<file path="src/rtl/shift_left_64.sv">
// Constant logical left shift of a 64-bit operand: combinational result plus a
// registered copy. Build with SHIFT_LEFT_64_STATUS_EN to add the carry_out/zero status flops.
module shift_left_64 #(
  parameter int unsigned SHIFT_AMT = 1  // legal range 1..63
) (
  input  logic        clk,
  input  logic        reset_n,
  input  logic [63:0] in,
  input  logic        in_valid,
  output logic [63:0] out,
  output logic [63:0] out_q,
  output logic        out_valid,
  output logic        carry_out,
  output logic        zero
);

  // Handshake: valid-only, no ready. Each rising edge with in_valid=1 captures
  // `out` into out_q and raises out_valid for exactly the following cycle;
  // with in_valid=0 out_q holds and out_valid drops. No stalls, no backpressure.

  // Bits shifted past bit 63 are discarded and the vacated LSBs fill with 0.
  assign out = in << SHIFT_AMT;

  always_ff @(posedge clk or negedge reset_n) begin
    if (!reset_n) begin
      out_q     <= '0;
      out_valid <= 1'b0;
    end else begin
      out_valid <= in_valid;
      if (in_valid) begin
        out_q <= out;
      end
    end
  end

`ifdef SHIFT_LEFT_64_STATUS_EN
  logic shifted_off;

  assign shifted_off = |in[63 -: SHIFT_AMT];

  always_ff @(posedge clk or negedge reset_n) begin
    if (!reset_n) begin
      carry_out <= 1'b0;
      zero      <= 1'b0;
    end else if (in_valid) begin
      carry_out <= shifted_off;
      zero      <= (out == 64'd0);
    end
  end
`else
  assign carry_out = 1'b0;
  assign zero      = 1'b0;
`endif

endmodule

</file>
<file path="config.mk">
export PLATFORM = asap7
export DESIGN_NAME = shift_left_64
export DESIGN_NICKNAME = d
export VERILOG_FILES = /design/src/rtl/shift_left_64.sv
export SDC_FILE = /design/constraint.sdc
export NUM_CORES = 1
export LEC_CHECK = 0
export BUFFER_PORTS_ARGS = -buffer_cell BUFx2_ASAP7_75t_R
export CAP_MARGIN = 40
export CORE_ASPECT_RATIO = 1.4
export CORE_MARGIN = 2
export CORE_UTILIZATION = 51
export CORNER = TC
export CTS_BUF_LIST = BUFx8_ASAP7_75t_R
export DETAILED_ROUTE_END_ITERATION = 8
export GPL_TIMING_DRIVEN = 0
export PLACE_DENSITY = 0.88
export SYNTH_ARGS = -nofsm -noshare
export SYNTH_HDL_FRONTEND = slang
export SYNTH_SLANG_ARGS = --single-unit
</file>
<file path="constraint.sdc">
# times in ps, capacitances in fF
create_clock -name clk -period 320 [get_ports clk]
set_input_delay 32 -clock clk [delete_from_list [all_inputs] [get_ports clk]]
set_output_delay 32 -clock clk [all_outputs]
set_load 5 [all_outputs]
</file>
Word-level counts from Yosys, hierarchy flattened:

Index checks and enable logic that the tools add are counted.

* output and inout bits: 131
* logic and storage cells: 2
* register bits after elaboration: 64
* bits of input ports: 67

Depth between registers and ports, before layout:

Gate-level depths: netlist of run 1.

* depth in word-level cells: 0
* mapped depth: 4
* depth with buffers taken out: 3

Least setup slack after synthesis of run 1:

OpenSTA, ideal clock, no wires.

* path type: flip-flop to flip-flop
* start: register, netlist name out_q[62]
* end: register out_q[62]
* data arrival time: 111.9 ps
* library setup time: 19.0 ps
* path slack: 189.2 ps
* path buffers: 0
* clock period less this slack: 130.8 ps
* required time: 301.0 ps
* stages on the path, launching flop included: 3
* cell sequence: DFFASRHQNx1 > INVx1 > OA21x2

RTL lines
* end signal: assignment: line 31 `out_q <= out;`
* end: declaration: line 11 `output logic [63:0] out_q,`

Final worst setup path of run 1:

* start: register out_q[22]
* end: output out_q[22]

No word-level cell between the ends.

==> out/qor.txt, run 1 <==
Die X-Extent: 12.0 µm
Max VDD drop: 3590 µV
Reg2Reg Setup Slack: 201 ps
DR WL/cell: 1.89 µm
WS Path Type: register to output pin
worst endpoint data arrival time: 163 ps
power density over cell area: 9250 nW/µm²
Max Slew Vio Count: 0
M2 Routed Length: 366 µm
IO Pins: 198
GRT Residual Overflow: 0
Mapped Cells: 338
clock-pin slew on the worst setup and hold paths: 14 ps
H-tree levels: 3
total global-route track usage: 8.53%
Die Y: 15.3 µm
initial DRC count: 56
period utilization: 61.0%
async set-reset flop share out of synthesis: 100%
Max-Cap Viols: 0
CTS Buf Count: 9
Setup Viol. Count Final: 0
Final Hold Viols: 0
hpwl dp: 1.13 mm
DRT Wirelength: 1.34 mm
Critical Path Fanout Max: 2
Worst Path Required: 288 ps
Yosys reg bits: 64
Starting Density: 52.5%
dpl ws: 159 ps
setup TNS: 0 ps
Setup crit end kind: output pin
gpl congestion: 0.587
DRC violations left: 0
syn_area_per_cell: 0.137 µm²
top post-synthesis cells by area: DFFASRHQNx1, NOR2x1, BUFx2
Synth warnings: 1
Primary FF master, synth: DFFASRHQNx1
top cell type's share of synthesized area: 52.6%
routed wl M3: 674 µm
Core Region: 87.9 µm²
Worst-Skew Late Latency: 52 ps
ANT cells: 0
post-synth cell types: 14
first-pass GRT wire length: 1.98 mm
fin nets: 689
most frequent cells after synthesis: BUFx2, INVx1, DFFASRHQNx1, NOR2x1, AO21x2
share of cells above drive strength 1: 54.5%
outcome: complete, no violations
fill count: 427
pin count of the biggest net entering global routing: 33
CTS Buffer Depth: 2
sequential fraction of the synthesis area: 52.6%
Worst-Margin Slew: 44.9 ps
DR WL M4: 151 µm
Post-CTS Setup Repair Bufs: 0
leakage: 47.9 nW
die area: 184 µm²
Port Buffers: 192
min Tclk post-route: 195 ps
RSZ-0062 raised after global routing: false
relative slew slack: 86.0%
cell taking the most area after synthesis: DFFASRHQNx1
vias in the first global route: 3740
CTS Sinks: 64
most frequent cell after synthesis: BUFx2
via count: 3763
post-route antenna net violation count: 0
worst setup margin: 125 ps
Final Skew: 0 ps
row count: 41
root buf cell: BUFx8
TritonCTS clock tree: done
first drt pass iteration count: 4
synthesized area: 46.2 µm²
HP Class: primary input to register
Peak Freq: 5.12 GHz
CP Launch Type: register
Layout area overhead: 49.8%
vias per cell: 5.31
-- per-layer routing --
layer  part of all wire, %  GRT usage [%]  vias to the layer above
M4                      11           4.18                      137
M2                      27           13.3                     1866
M3                      50           18.7                      328
M6                       0              0                        0
M5                      11           5.68                        0
M1                       -              -                     1432
M7                       0              0                        -
-- state kept, by name (all words and copies together), names as in the netlist --
| signal | cells |
|---|---|
| out_valid | 1 |
| out_q | 63 |
-- layout by cell type, fill, tap and decap left out --
cell	count
TIELOx1	4
AO21x2	39
DFFASRHQNx1	64
BUFx2	274
INVx1	67
BUFx16f	1
BUFx5	1
BUFx4f	3
NAND2x1	1
INVx3	1
INVx2	2
OA21x2	1
BUFx12f	7
BUFx6f	2
BUFx8	11
AO21x1	23
NOR2x1	62
TIEHIx1	64
-- repair_timing --
action,CTS,global route
resized for setup,0,0
hold endpoints to repair,13,7
hold buffers,6,7
-- final timing paths --
kind	start	to	depth (start not counted)
worst max-delay path	out_q[22]$_DFFE_PN0P_	out_q[22]	2
worst min-delay path	in[4]	out_q[5]$_DFFE_PN0P_	2
worst max register to register	out_q[19]$_DFFE_PN0P_	out_q[19]$_DFFE_PN0P_	2
worst min register to register	out_q[62]$_DFFE_PN0P_	out_q[62]$_DFFE_PN0P_	2
max in group asynchronous	reset_n	out_q[62]$_DFFE_PN0P_	3
min in group asynchronous	reset_n	out_q[20]$_DFFE_PN0P_	3
-- power by group --
group          internal, W  switching, W  total [W]  leakage, nW
Clock             0.000120     0.0000844   0.000204         2.86
Combinational    0.0000871      0.000123   0.000210         33.9
Sequential        0.000210     0.0000159   0.000226         11.1
Total             0.000417      0.000223   0.000640         47.9
-- cell type report --
class	count	area, µm²	area share (%)
plain buffers	81	7.36	10.6
well taps	82	2.39	3.46
clock buffers	11	1.92	2.78
clock inverters	5	0.277	0.401
multi-input cells	126	11.6	16.8
flip-flops and latches	64	24.3	35.1
repair buffers	207	15.5	22.4
tie cells	68	2.97	4.30
inverters	65	2.84	4.11
-- stage by stage --
stage | utilization, % | hold WS (ps) | instances | total power (W) | cell area, µm²
after floorplan | - | 10.8 | 404 | 0.000365 | 49.0
after global placement | 74.5 | 42.2 | 678 | 0.000433 | 65.4
after detailed placement | 75.1 | 39.5 | 680 | 0.000437 | 66.0
after CTS | 78.1 | 0.0644 | 702 | 0.000641 | 68.7
after global routing | 78.7 | -0.315 | 709 | 0.000660 | 69.2
final | 78.7 | 1.16 | 709 | 0.000640 | 69.2
-- critical path, stage by stage, from the launching register on --
cell and delay (ps):
DFFASRHQNx1 65, INVx1 16, BUFx2 29
-- cells by family (layout without fill, tap and decap cells) --
family / Yosys count / count (layout) / share of synthesized area (%)
buffers and inverters: 146 / 369 / 22.1
DFF: 64 / 64 / 52.6
AOI/OAI and AO/OA: 63 / 63 / 13.2
and+or+nand+nor: 63 / 63 / 11.9
other: 2 / 68 / 0.190
Power figures use the tool's default switching activity.
==> inputs of run 2 (changes only) <==
--- a/config.mk
+++ b/config.mk
@@ -5,16 +5,17 @@
 export SDC_FILE = /design/constraint.sdc
 export NUM_CORES = 1
 export LEC_CHECK = 0
+export ABC_AREA = 1
 export BUFFER_PORTS_ARGS = -buffer_cell BUFx2_ASAP7_75t_R
 export CAP_MARGIN = 40
 export CORE_ASPECT_RATIO = 1.4
 export CORE_MARGIN = 2
-export CORE_UTILIZATION = 51
+export CORE_UTILIZATION = 48
 export CORNER = TC
 export CTS_BUF_LIST = BUFx8_ASAP7_75t_R
 export DETAILED_ROUTE_END_ITERATION = 8
 export GPL_TIMING_DRIVEN = 0
-export PLACE_DENSITY = 0.88
+export PLACE_DENSITY = 0.84
 export SYNTH_ARGS = -nofsm -noshare
 export SYNTH_HDL_FRONTEND = slang
 export SYNTH_SLANG_ARGS = --single-unit
==> constraint.sdc (replaced) <==
# times in ps, capacitances in fF
create_clock -name clk -period 190 [get_ports clk]
set_input_delay 19 -clock clk [delete_from_list [all_inputs] [get_ports clk]]
set_output_delay 19 -clock clk [all_outputs]
set_load 5 [all_outputs]
==> out/qor.txt, run 2 <==
outcome: complete, no violations
CTS Sinks: 64 (unchanged)
Reg2Reg Setup Slack: 87 ps (-114 ps)
setup TNS: 0 ps (unchanged)
most frequent cells after synthesis: BUFx2, DFFASRHQNx1, INVx1, NAND2x1, OAI21x1
routed wl M3: 678 µm (+0.59%)
Worst-Skew Late Latency: 52 ps (about the same)
worst endpoint data arrival time: 165 ps (+2 ps)
first-pass GRT wire length: 2.10 mm (+6.0%)
vias per cell: 5.28 (-0.58%)
GRT Residual Overflow: 0 (unchanged)
row count: 43 (+4.9%)
synthesized area: 47.5 µm² (+2.9%)
post-synth cell types: 10 (-4)
relative slew slack: 87.0% (+1.1 points)
Worst Path Required: 171 ps (-117 ps)
Max-Cap Viols: 0 (unchanged)
commonest cells after routing, fill and taps aside: BUFx2, INVx1, DFFASRHQNx1, TIEHIx1
CP Launch Type: register
period utilization: 96.9%
Final Instance Area: 74.6 µm² (+7.9%)
max reg flops: 63 (unchanged)
hpwl dp: 1.11 mm (-2.0%)
power density over cell area: 14500 nW/µm² (+57%)
M2 Routed Length: 369 µm (+0.82%)
register area: 24.3 µm² (unchanged)
Primary FF master, synth: DFFASRHQNx1
placed inst area: 67.5 µm² (+2.3%)
DR WL/cell: 1.78 µm (-5.4%)
clock-pin slew on the worst setup and hold paths: 14 ps (about the same)
pin count of the biggest net entering global routing: 33 (unchanged)
Die Y: 15.8 µm (+3.4%)
Setup Viol. Count Final: 0 (unchanged)
Core Region: 96.5 µm² (+9.9%)
Yosys reg bits: 64 (unchanged)
TritonCTS clock tree: done
vias in the first global route: 4071 (+8.9%)
DRC violations left: 0 (unchanged)
post-CTS resize count: 0 (unchanged)
DRT Wirelength: 1.37 mm (+2.2%)
top post-synthesis cells by area: DFFASRHQNx1, OAI21x1, NAND2x1
first drt pass iteration count: 4 (unchanged)
Layout area overhead: 57.0%
HP Class: primary input to register
ANT cells: 0 (unchanged)
leading cell type in the layout, fill and taps excluded: BUFx2
via count: 4042 (+7.4%)
Max VDD drop: 5980 µV (+66%)
most flop-heavy register: out_q
async set-reset flop share out of synthesis: 100% (unchanged)
Worst-Margin Slew: 41.5 ps (-3.38 ps)
Max Slew Vio Count: 0 (unchanged)
total global-route track usage: 8.43% (-0.10 points)
fill count: 450 (+5.4%)
Tot Pwr: 0.00108 W (+69%)
# hold bufs at CTS: 68 (+62)
share of cells above drive strength 1: 52.1% (-2.5 points)
Synth warnings: 1 (unchanged)
Mapped Cells: 337 (-0.30%)
min Tclk post-route: 184 ps
DR WL M4: 198 µm (+31%)
post-route antenna net violation count: 0 (unchanged)
CTS Buf Count: 9 (unchanged)
WS Path Type: register to output pin
Die X-Extent: 12.4 µm (+3.1%)
H-tree levels: 3 (unchanged)
most frequent cell after synthesis: BUFx2
crit path from: out_q[9]$_DFFE_PN0P_
Final Hold Viols: 0 (unchanged)
R2R depth: 1 (-1)
Reg-to-Reg End: out_q[25]$_DFFE_PN0P_
top cell type's share of synthesized area: 51.1% (-1.5 points)
highest metal used: M5
cell taking the most area after synthesis: DFFASRHQNx1
Peak Freq: 5.43 GHz
crit path capture: out_q[9]
die area: 196 µm² (+6.5%)
syn_area_per_cell: 0.141 µm² (+3.2%)
initial DRC count: 66 (+18%)
Multi-input gate area: 12.9 µm² (+11%)
RSZ-0062 raised after global routing: false
gpl congestion: 0.561 (-4.4%)
worst r2r src: out_q[25]$_DFFE_PN0P_
fin nets: 743 (+7.8%)
Starting Density: 49.2% (-3.3 points)
Setup crit end kind: output pin
Final Skew: 0 ps (unchanged)
sequential fraction of the synthesis area: 51.1% (-1.5 points)
biggest regs: out_q x63, out_valid x1
IO Pins: 198 (unchanged)
root buf cell: BUFx8
Port Buffers: 192 (unchanged)
CTS Buffer Depth: 2 (unchanged)
leakage: 52.0 nW (+8.5%)
Post-CTS Setup Repair Bufs: 0 (unchanged)
Critical Path Fanout Max: 2 (unchanged)
-- run 2: cell types whose count changed in the layout (fill, tap and decap cells not counted), sizes merged --
cell and delta:
NAND2 +62, INV -2, OAI21 +63, BUF +55
NOR2 -62, OA21 -1, AO21 -62
-- run 2: worst min path at each step --
| stage | start | to | cells after the start |
|---|---|---|---|
| finish | in[12] | out_q[13]$_DFFE_PN0P_ | 4 |
| global route | in[21] | out_q[22]$_DFFE_PN0P_ | 4 |
| CTS | in[19] | out_q[20]$_DFFE_PN0P_ | 4 |
| detailed placement | reset_n | out_q[6]$_DFFE_PN0P_ | 1 |
| global placement | in_valid | out_valid$_DFF_PN0_ | 1 |
| floorplan | reset_n | out_q[10]$_DFFE_PN0P_ | 0 |
-- run 2: where the power goes --
part	leakage, nW	switching (W)	internal, W	total, W
combinational	38.1	0.000221	0.000145	0.000366
sequential	11.1	0.0000288	0.000354	0.000382
clock	2.73	0.000135	0.000199	0.000333
-- run 2: through the flow --
step                      cells  worst slack [ps]  utilization, %  hold slack [ps]
after floorplan             403              72.7               -            -2.16
after global placement      681              39.9            69.3             29.2
after detailed placement    683              38.3            70.0             14.4
after CTS                   766              6.23            77.3             1.68
after global routing        766              1.70            77.3             2.64
final                       766              5.97            77.3             3.31
-- run 2: layer usage --
layer  track usage [%]  vias to the layer above
M1                   -                     1539
M2                14.0                     2070
M3                17.9                      319
M4                5.61                      114
M5                3.81                        0
M6                   0                        0
M7                   0                        -
-- run 2: cells by family (layout without fill, tap and decap cells) --
logic type / Yosys count / count (layout) / synth area share, %
compound gates: 63 / 63 / 15.5
simple gates: 63 / 63 / 11.6
flops: 64 / 64 / 51.1
other cells: 2 / 68 / 0.184
buf+inv: 145 / 422 / 21.7
-- run 2: layout make-up --
type                    count  share of cell area (%)
tie cells                  68                    3.99
repair buffers            262                    26.3
clock inverters             4                   0.235
well taps                  86                    3.36
inverters                  64                    3.75
clock buffers              11                    2.58
plain buffers              81                    10.1
multi-input cells         126                    17.2
flip-flops and latches     64                    32.5
-- run 2: worst max-delay path, stage by stage (launching register included) --
cell         delay, ps
DFFASRHQNx1         66
INVx1               16
BUFx2               30
